## config.mk

```make
export PLATFORM = ihp-sg13g2
export DESIGN_NAME = p2s_burst_scheduler_flat
export DESIGN_NICKNAME = d
export VERILOG_FILES = /design/src/rtl/p2s_burst_scheduler_if.sv /design/src/rtl/p2s_burst_scheduler.sv /design/src/flat_wrapper.sv
export SDC_FILE = /design/constraint.sdc
export NUM_CORES = 1
export LEC_CHECK = 0
export BUFFER_PORTS_ARGS = -buffer_cell sg13g2_buf_2
export CORE_MARGIN = 20
export CORE_UTILIZATION = 55
export CTS_BUF_LIST = sg13g2_buf_2 sg13g2_buf_4 sg13g2_buf_8
export CTS_CLUSTER_SIZE = 5
export DETAILED_ROUTE_END_ITERATION = 7
export GPL_TIMING_DRIVEN = 0
export PLACE_DENSITY_LB_ADDON = 0.2
export SKIP_LAST_GASP = 1
export SLEW_MARGIN = 10
export SYNTH_ARGS = -nofsm -noshare
export SYNTH_HDL_FRONTEND = slang
export SYNTH_SLANG_ARGS = --single-unit
```

## constraint.sdc

```tcl
create_clock -name clk -period 2.7 [get_ports clk]
set_clock_uncertainty 0.15 [all_clocks]
set_input_delay 0.27 -clock clk [delete_from_list [all_inputs] [get_ports clk]]
set_output_delay 0.27 -clock clk [all_outputs]
set_load 0.005 [all_outputs]
```

## src/rtl/p2s_burst_scheduler_if.sv

```systemverilog
// Requester-side and serializer-side signals of the burst scheduler.
// The master modport is the requesters' view; the slave modport is the scheduler's view.
interface p2s_burst_scheduler_if;
  logic [3:0]  req_valid;
  logic [31:0] req_data;
  logic [3:0]  req_ready;
  logic [7:0]  data_out;
  logic        valid_out;
  logic [1:0]  grant_id;
  logic        busy;

  modport master (
    output req_valid, req_data,
    input  req_ready, data_out, valid_out, grant_id, busy
  );

  modport slave (
    input  req_valid, req_data,
    output req_ready, data_out, valid_out, grant_id, busy
  );
endinterface

```

## src/rtl/p2s_burst_scheduler.sv

```systemverilog
// Round-robin burst scheduler feeding a shared parallel-to-serial converter.
// It runs an idle training window after reset, then sends header-prefixed bursts.
module p2s_burst_scheduler #(
  parameter int unsigned MAX_BURST = 4,
  parameter int unsigned INIT_IDLE = 8,
  parameter logic [3:0]  HDR_TAG   = 4'hA
) (
  input logic                    clk,
  input logic                    reset_L,
  p2s_burst_scheduler_if.slave   bus
);

  typedef enum logic [1:0] {StInit, StIdle, StData} state_e;

  state_e      state_q, state_d;
  logic [7:0]  idle_cnt_q, idle_cnt_d;
  logic [3:0]  burst_cnt_q, burst_cnt_d;
  logic [1:0]  ptr_q, ptr_d;
  logic [7:0]  data_q, data_d;
  logic        valid_q, valid_d;
  logic [1:0]  grant_q, grant_d;
  logic        busy_q, busy_d;
  logic [3:0]  ready;

  logic [3:0][7:0] req_bytes;
  logic            win_found;
  logic [1:0]      win_idx;
  logic            idle_done;
  logic            last_byte;
  logic            grant_valid;

  assign req_bytes   = bus.req_data;
  assign idle_done   = (idle_cnt_q == 8'(INIT_IDLE - 1));
  assign last_byte   = (burst_cnt_q == 4'(MAX_BURST - 1));
  assign grant_valid = bus.req_valid[grant_q];

  // Rotating priority: scan from ptr_q upward, wrapping 3 -> 0.
  always_comb begin
    win_found = 1'b0;
    win_idx   = ptr_q;
    for (int i = 0; i < 4; i++) begin
      if (!win_found && bus.req_valid[ptr_q + 2'(i)]) begin
        win_found = 1'b1;
        win_idx   = ptr_q + 2'(i);
      end
    end
  end

  always_ff @(posedge clk) begin
    if (!reset_L) begin
      state_q     <= StInit;
      idle_cnt_q  <= 8'd0;
      burst_cnt_q <= 4'd0;
      ptr_q       <= 2'd0;
      data_q      <= 8'h00;
      valid_q     <= 1'b0;
      grant_q     <= 2'd0;
      busy_q      <= 1'b0;
    end else begin
      state_q     <= state_d;
      idle_cnt_q  <= idle_cnt_d;
      burst_cnt_q <= burst_cnt_d;
      ptr_q       <= ptr_d;
      data_q      <= data_d;
      valid_q     <= valid_d;
      grant_q     <= grant_d;
      busy_q      <= busy_d;
    end
  end

  always_comb begin
    state_d = state_q;
    unique case (state_q)
      StInit:  if (idle_done) state_d = StIdle;
      StIdle:  if (win_found) state_d = StData;
      StData:  if (!grant_valid || last_byte) state_d = StIdle;
      default: state_d = StInit;
    endcase
  end

  always_comb begin
    idle_cnt_d  = idle_cnt_q;
    burst_cnt_d = burst_cnt_q;
    ptr_d       = ptr_q;
    data_d      = data_q;
    valid_d     = 1'b0;
    grant_d     = grant_q;
    busy_d      = busy_q;
    ready       = 4'b0000;
    unique case (state_q)
      StInit: idle_cnt_d = idle_cnt_q + 8'd1;
      StIdle: begin
        if (win_found) begin
          data_d      = {HDR_TAG, 2'b00, win_idx};
          valid_d     = 1'b1;
          grant_d     = win_idx;
          busy_d      = 1'b1;
          burst_cnt_d = 4'd0;
        end else begin
          busy_d = 1'b0;
        end
      end
      StData: begin
        ready[grant_q] = 1'b1;
        if (grant_valid) begin
          data_d      = req_bytes[grant_q];
          valid_d     = 1'b1;
          burst_cnt_d = burst_cnt_q + 4'd1;
          if (last_byte) ptr_d = grant_q + 2'd1;
        end else begin
          // Early end: busy drops now; a full burst keeps busy for a back-to-back header.
          busy_d = 1'b0;
          ptr_d  = grant_q + 2'd1;
        end
      end
      default: ;
    endcase
  end

  assign bus.req_ready = ready;
  assign bus.data_out  = data_q;
  assign bus.valid_out = valid_q;
  assign bus.grant_id  = grant_q;
  assign bus.busy      = busy_q;

endmodule
```

## src/flat_wrapper.sv

```systemverilog
// flat-port wrapper written by rule: the top's interface ports become plain ports
module p2s_burst_scheduler_flat 
#(
  parameter int unsigned MAX_BURST = 4,
  parameter int unsigned INIT_IDLE = 8,
  parameter logic [3:0]  HDR_TAG   = 4'hA
)
  (clk, reset_L, bus_req_valid, bus_req_data, bus_req_ready, bus_data_out, bus_valid_out, bus_grant_id, bus_busy);
  p2s_burst_scheduler_if bus_i ();
  input logic clk;
  input logic reset_L;
  input wire logic [$bits(bus_i.req_valid)-1:0] bus_req_valid;
  input wire logic [$bits(bus_i.req_data)-1:0] bus_req_data;
  output wire logic [$bits(bus_i.req_ready)-1:0] bus_req_ready;
  output wire logic [$bits(bus_i.data_out)-1:0] bus_data_out;
  output wire logic [$bits(bus_i.valid_out)-1:0] bus_valid_out;
  output wire logic [$bits(bus_i.grant_id)-1:0] bus_grant_id;
  output wire logic [$bits(bus_i.busy)-1:0] bus_busy;
  assign bus_i.req_valid = bus_req_valid;
  assign bus_i.req_data = bus_req_data;
  assign bus_req_ready = bus_i.req_ready;
  assign bus_data_out = bus_i.data_out;
  assign bus_valid_out = bus_i.valid_out;
  assign bus_grant_id = bus_i.grant_id;
  assign bus_busy = bus_i.busy;
  p2s_burst_scheduler #(.MAX_BURST(MAX_BURST), .INIT_IDLE(INIT_IDLE), .HDR_TAG(HDR_TAG)) u_core (.clk(clk), .reset_L(reset_L), .bus(bus_i));
endmodule
```

==> impl_metrics.py, run 1 <==
metrics = {
    "timing": {
        "min_period_ns": 1.67,
        "finalSetupTns_ns": 0,
        "drv_fanout": 0,
        "finalSetupViolations": 0,
        "worstMarginPinSlew_ns": 0.252,
        "whs_ns": 0.136,
        "fmax_mhz": 597,
        "drv_slew": 0,
        "fin_crit_sh_pct": 62.0,
        "rsz0062_at_grt": "no",
        "hold_viol_final": 0,
        "relSlewSlack_pct": 89.9,
    },
    "floorplan": {
        "pin_count": 54,
        "die_h_um": 115,
        "start_util_pct": 57.3,
        "rows": 19,
        "dieArea_mm2": 0.0131,
        "die_x_um": 115,
        "core-area_mm2": 0.00534,
        "n_tap_cell": 0,
    },
    "cells_and_area": {
        "diodes": 0,
        "instances_no_fill": 266,
        "nNetsFinal": 306,
        "area.growth.synth_to_final_pct": 26.1,
        "final_util_pct": 72.3,
        "fin_area_mm2": 0.00386,
        "drive_above_1_share_pct": 24.1,
    },
    "yosys": {
        "ys_ff_latch": 28,
        "syn-cell-area_mm2": 0.00306,
        "avgSynthCellArea_um2": 17.6,
        "synth.area.top_cells": "dfrbpq_1 (45%), mux4_1 (11%), nand2_1 (4.5%), nor2_1 (4.5%), a21oi_1 (3.9%)",
        "ys_warn_count": 1,
        "ys.flop_type": "dfrbpq_1",
        "synth-seq-area-share_pct": 44.8,
        "synth_cell_types": 29,
        "synthCells": 174,
        "yosysTopAreaCell": "dfrbpq_1",
        "synth_top_area_share_pct": 44.8,
    },
    "drt": {
        "vias": 1487,
        "wl_mm": 6.40,
        "drt-pass1-iter-count": 4,
        "ant_nets": 0,
        "drc_errors": 0,
        "initialDrtViolationCount": 129,
        "avgRoutedWirePerCell_um": 24.1,
        "viasPerCell": 5.59,
    },
    "cts": {
        "clockBufferDepth": 2,
        "h-tree-depth": 2,
        "cts_inserted_buffers": 5,
        "cts_resized": 0,
        "ctsHoldBuffers": 0,
        "clkLatencyLatePin_ns": 0.20,
        "clkTransAtPathRegs_ns": 0.05,
        "cts_setup_buffers": 0,
        "cts_root_buf": "buf_4",
        "clock-sinks": 28,
        "tritoncts": "built",
    },
    "global_routing": {
        "grt_pass1_vias": 1516,
        "track_usage_pct": 7.09,
        "grt_first_pass_wirelength_mm": 9.88,
        "antenna_found_initial": 0,
        "grt.overflow.total": 0,
        "grt_max_degree": 9,
    },
    "placed_design": {
        "hpwl_mm": 5.29,
        "dp.cells": 261,
        "port_buffers": 53,
        "gp_congestion": 0.521,
        "placed_area_mm2": 0.00379,
    },
    "pwr": {
        "p_leak_nw": 114,
        "vdd_drop_max_uv": 2100,
        "powerDensity_mw_per_mm2": 208,
    },
    "critical_path": {
        "worstPathArrival_ns": 1.25,
        "endpoint_kind": "output pin",
        "path_class": "flip-flop to output pin",
        "timing.critical_path.from_type": "flip-flop",
        "cp_max_fo": 8,
        "worstPathRequired_ns": 2.28,
    },
    "flow_run": {
        "cap_viol_max_count": 0,
    },
    "hold_path": {
        "hold_class": "primary input to flip-flop",
    },
    "outcome": {
        "status": "complete, no violations",
    },
}
-- Yosys cell counts (2+ instances only) --
cell,count
a21o_1,3
a21oi_1,13
a221oi_1,4
and2_1,4
and4_1,2
buf_1,4
buf_2,4
dfrbpq_1,28
inv_1,5
mux2_1,3
mux4_1,9
nand2_1,19
nand2b_1,6
nand3_1,12
nand4_1,3
nor2_1,19
nor2b_1,2
nor3_1,2
o21ai_1,12
or2_1,2
xnor2_1,4
xor2_1,7
-- layer usage --
metal   GRT usage (%)  share of wire, %  wire [µm]
Metal2           19.8                57       3630
Metal4              0               3.1        199
Metal5              0                 0          0
Metal3           9.88                40       2560
-- cell type report --
| type | count | area, µm² |
|---|---|---|
| tie cells | 28 | 203 |
| fillers | 256 | 1480 |
| repair buffers | 60 | 532 |
| inverters | 5 | 27.2 |
| flip-flops and latches | 28 | 1370 |
| multi-input cells | 130 | 1520 |
| clock buffers | 5 | 72.6 |
| plain buffers | 10 | 134 |
-- sequential cells by signal (all words and copies together), names as in the netlist --
name,cells
u_core.ptr_q,2
u_core.bus.data_out,8
u_core.bus.busy,1
u_core.bus.valid_out,1
u_core.bus.grant_id,2
u_core.state_q,2
u_core.burst_cnt_q,4
u_core.idle_cnt_q,8
-- logic make-up (layout without fill, tap and decap cells) --
family / count (synthesis) / count (layout) / synth area share (%)
AND/OR/NAND/NOR: 74 / 74 / 20.6
flip-flops: 28 / 28 / 44.8
XOR/XNOR: 11 / 11 / 5.22
other: 1 / 28 / 0.237
AO/OA/AOI/OAI: 33 / 33 / 10.9
buffers and inverters: 15 / 80 / 5.28
multiplexers: 12 / 12 / 13.0
-- path summary, 6_finish.rpt --
kind                          startpoint  slack [ns]                     end  cells after the start
setup / recovery  u_core.bus.grant_id[1]        1.03        bus_req_ready[2]                      6
hold reg to reg   u_core.bus.data_out[6]        0.15  u_core.bus.data_out[6]                      2
hold / removal                   reset_L        0.14    u_core.idle_cnt_q[7]                      2
setup reg to reg  u_core.bus.grant_id[0]        1.15  u_core.bus.data_out[1]                      7
-- cell usage in the layout (no fill, tap or decap), types with 2 or more instances in the layout --
cell type / n
a21o_1: 3
a21oi_1: 13
a221oi_1: 4
and2_1: 4
and4_1: 2
buf_1: 11
buf_2: 57
buf_4: 5
dfrbpq_1: 28
inv_1: 5
mux2_1: 3
mux4_1: 9
nand2_1: 19
nand2b_1: 6
nand3_1: 12
nand4_1: 3
nor2_1: 19
nor2b_1: 2
nor3_1: 2
o21ai_1: 12
or2_1: 2
tiehi: 28
xnor2_1: 4
xor2_1: 7
-- metrics by stage --
step / total power, mW / setup WS, ns
floorplan: 0.624 / 1.47
global placement: 0.655 / 1.27
detailed placement: 0.658 / 1.01
CTS: 0.806 / 1.03
global route: 0.829 / 0.957
finish: 0.803 / 1.03
-- where the power goes --
group	switching [mW]	internal (mW)
combinational	0.0350	0.0382
sequential	0.00483	0.573
clock	0.0835	0.0685
total	0.123	0.680
-- worst max-delay path: stages, from the launching register on --
cell      delay, ns
dfrbpq_1       0.19
buf_2          0.11
buf_1          0.12
buf_1          0.25
inv_1          0.12
nor3_1         0.14
buf_2          0.12
(Power assumes the default switching activity.)
==> run 2, diff against run 1 <==
--- a/config.mk
+++ b/config.mk
@@ -6,8 +6,9 @@
 export NUM_CORES = 1
 export LEC_CHECK = 0
 export BUFFER_PORTS_ARGS = -buffer_cell sg13g2_buf_2
+export CORE_ASPECT_RATIO = 1.5
 export CORE_MARGIN = 20
-export CORE_UTILIZATION = 55
+export CORE_UTILIZATION = 49
 export CTS_BUF_LIST = sg13g2_buf_2 sg13g2_buf_4 sg13g2_buf_8
 export CTS_CLUSTER_SIZE = 5
 export DETAILED_ROUTE_END_ITERATION = 7
==> constraint.sdc (replaced) <==
create_clock -name clk -period 1.4 [get_ports clk]
set_clock_uncertainty 0.15 [all_clocks]
set_input_delay 0.14 -clock clk [delete_from_list [all_inputs] [get_ports clk]]
set_output_delay 0.14 -clock clk [all_outputs]
set_load 0.005 [all_outputs]
==> run 2 against run 1 <==
First-iteration DRC count down 22%; core utilization down 5.1 points; setup slack worse by 0.96 ns; hold slack worse by 0.13 ns.
==> impl_metrics.py, run 2 (synthesis results as in run 1) <==
metrics = {
    "cts": {
        "cts_inserted_buffers": 5,
        "clockBufferDepth": 2,
        "cts_root_buf": "buf_4",
        "tritoncts": "built",
        "clock-sinks": 28,
        "clkLatencyLatePin_ns": 0.20,
        "clkTransAtPathRegs_ns": 0.05,
        "h-tree-depth": 2,
    },
    "placed_design": {
        "gp_congestion": 0.613,
        "hpwl_mm": 5.50,
        "port_buffers": 53,
    },
    "timing": {
        "relSlewSlack_pct": 91.3,
        "rsz0062_at_grt": "no",
        "fin_crit_sh_pct": 95.3,
        "finalSetupTns_ns": 0,
        "fmax_mhz": 749,
        "drv_slew": 0,
        "drv_fanout": 0,
        "worstMarginPinSlew_ns": 0.219,
        "hold_viol_final": 0,
        "min_period_ns": 1.33,
        "finalSetupViolations": 0,
    },
    "global_routing": {
        "metal2_usage_pct": 17.5,
        "use_metal4_pct": 0,
        "antenna_found_initial": 0,
        "grt-busiest-layer": "Metal2",
        "grt.overflow.total": 0,
        "grt_first_pass_wirelength_mm": 10.4,
        "track_usage_pct": 6.76,
        "grt_max_degree": 9,
        "use_metal3_pct": 10.3,
        "grt_pass1_vias": 1534,
    },
    "hold_path": {
        "hold_class": "primary input to flip-flop",
        "min-delay-start": "reset_L",
    },
    "floorplan": {
        "die_x_um": 105,
        "pin_count": 54,
        "rows": 24,
        "n_tap_cell": 0,
        "start_util_pct": 52.5,
        "core-area_mm2": 0.00584,
        "die_h_um": 137,
        "dieArea_mm2": 0.0143,
    },
    "pwr": {
        "internal_power_mw": 1.31,
        "power.switching_mw": 0.238,
        "powerDensity_mw_per_mm2": 396,
        "swShare_pct": 15.3,
        "p_leak_nw": 138,
        "p_seq_share_pct": 71.9,
        "vdd_drop_max_uv": 4580,
        "p_comb_share_pct": 9.3,
        "power_frac_clock_pct": 18.8,
    },
    "drt": {
        "vias": 1474,
        "wl_mm": 6.57,
        "ant_nets": 0,
        "drc_errors": 0,
        "drt-pass1-iter-count": 4,
        "metal2Wirelength_mm": 3.66,
        "dr_wl_metal3_mm": 2.84,
        "dr_wl_metal4_um": 67,
        "initialDrtViolationCount": 101,
        "viasPerCell": 5.50,
        "avgRoutedWirePerCell_um": 24.5,
    },
    "critical_path": {
        "endpoint_kind": "output pin",
        "worstPathRequired_ns": 1.11,
        "reg2reg_from": "u_core.bus.grant_id[0]",
        "critical_path.top_delay_family": "buffers and inverters",
        "crit_chain": "buf_4, buf_2, buf_4, inv_1, nor3_1, buf_2",
        "critical_path.startpoint": "u_core.bus.grant_id[1]",
        "cp_max_fo": 8,
        "crit_slowest_cell": "dfrbpq_1",
        "path_buf_inv": 5,
        "critPathMaxStageDelay_ns": 0.20,
        "timing.critical_path.from_type": "flip-flop",
        "path_class": "flip-flop to output pin",
        "worstPathArrival_ns": 1.04,
    },
    "flow_run": {
        "cap_viol_max_count": 0,
    },
    "cells_and_area": {
        "fill_cells": 305,
        "drive_above_1_share_pct": 26.5,
        "area.growth.synth_to_final_pct": 28.1,
        "final_util_pct": 67.2,
        "final_cell_mix": "buf_2 (58), tiehi (28), dfrbpq_1 (27)",
        "final_common_cell": "buf_2",
        "diodes": 0,
        "nNetsFinal": 308,
    },
    "outcome": {
        "status": "complete, no violations",
    },
}
[run 2: cell types whose count changed in the layout (fill, tap and decap cells not counted)]
cell      previous run  this run
buf_1               11         8
buf_4                5         8
buf_2               57        58
buf_8                1         2
dfrbpq_1            28        27
dfrbpq_2             0         1
nor2_1              19        18
nor2_2               0         1
[run 2: per-layer routing]
metal | share of wire, % | vias up
Metal5 | 0 | -
Metal4 | 1.0 | 0
Metal3 | 43 | 22
Metal2 | 56 | 639
Metal1 | - | 813
[run 2: worst register-to-register path: stages, from the launching register on]
cell      delay, ns
dfrbpq_2       0.22
buf_16         0.09
mux4_1         0.26
nand2_1        0.07
buf_2          0.09
buf_8          0.08
nand3_1        0.07
a221oi_1       0.14
[run 2: power by group through the flow]
stage / logic [mW] / clock network (mW) / registers, mW
finish: 0.144 / 0.292 / 1.12
global route: 0.159 / 0.327 / 1.11
CTS: 0.141 / 0.302 / 1.11
detailed placement: 0.139 / 0 / 1.13
global placement: 0.133 / 0 / 1.13
floorplan: 0.0759 / 0 / 1.13
[run 2: timing repair]
action,4_1_cts,5_1_grt
setup buffers,0,3
hold buffers,0,0
pin swaps,0,1
endpoints found under the setup margin,11,8
resized for setup,5,7
[run 2: final timing paths]
check / to / slack, ns / cells after the start
worst max-delay path: bus_req_ready[2] / 0.07 / 6
worst min-delay path: u_core.idle_cnt_q[7] / 0.009 / 2
worst min register to register: u_core.bus.data_out[5] / 0.16 / 2
worst max register to register: u_core.bus.data_out[1] / 0.08 / 7
[run 2: area by class of cell]
cell class | count | area (µm²) | share of cell area, %
tie cells | 28 | 203 | 5.18
flip-flops and latches | 28 | 1370 | 35.0
inverters | 5 | 27.2 | 0.694
repair buffers | 63 | 586 | 14.9
plain buffers | 9 | 134 | 3.42
multi-input cells | 130 | 1520 | 38.9
clock buffers | 5 | 72.6 | 1.85
[run 2: metrics by stage]
stage               cell area, µm²  cells  hold WS, ns  power [mW]  setup WS, ns
finish                        3920    268      0.00926        1.55        0.0657
global route                  3920    268      0.00293        1.60       0.00923
CTS                           3870    266      0.00277        1.56       0.00476
detailed placement            3790    261        0.147        1.27        -0.136
global placement              3740    254        0.139        1.26        0.0572
floorplan                     3260    201       0.0765        1.20         0.174
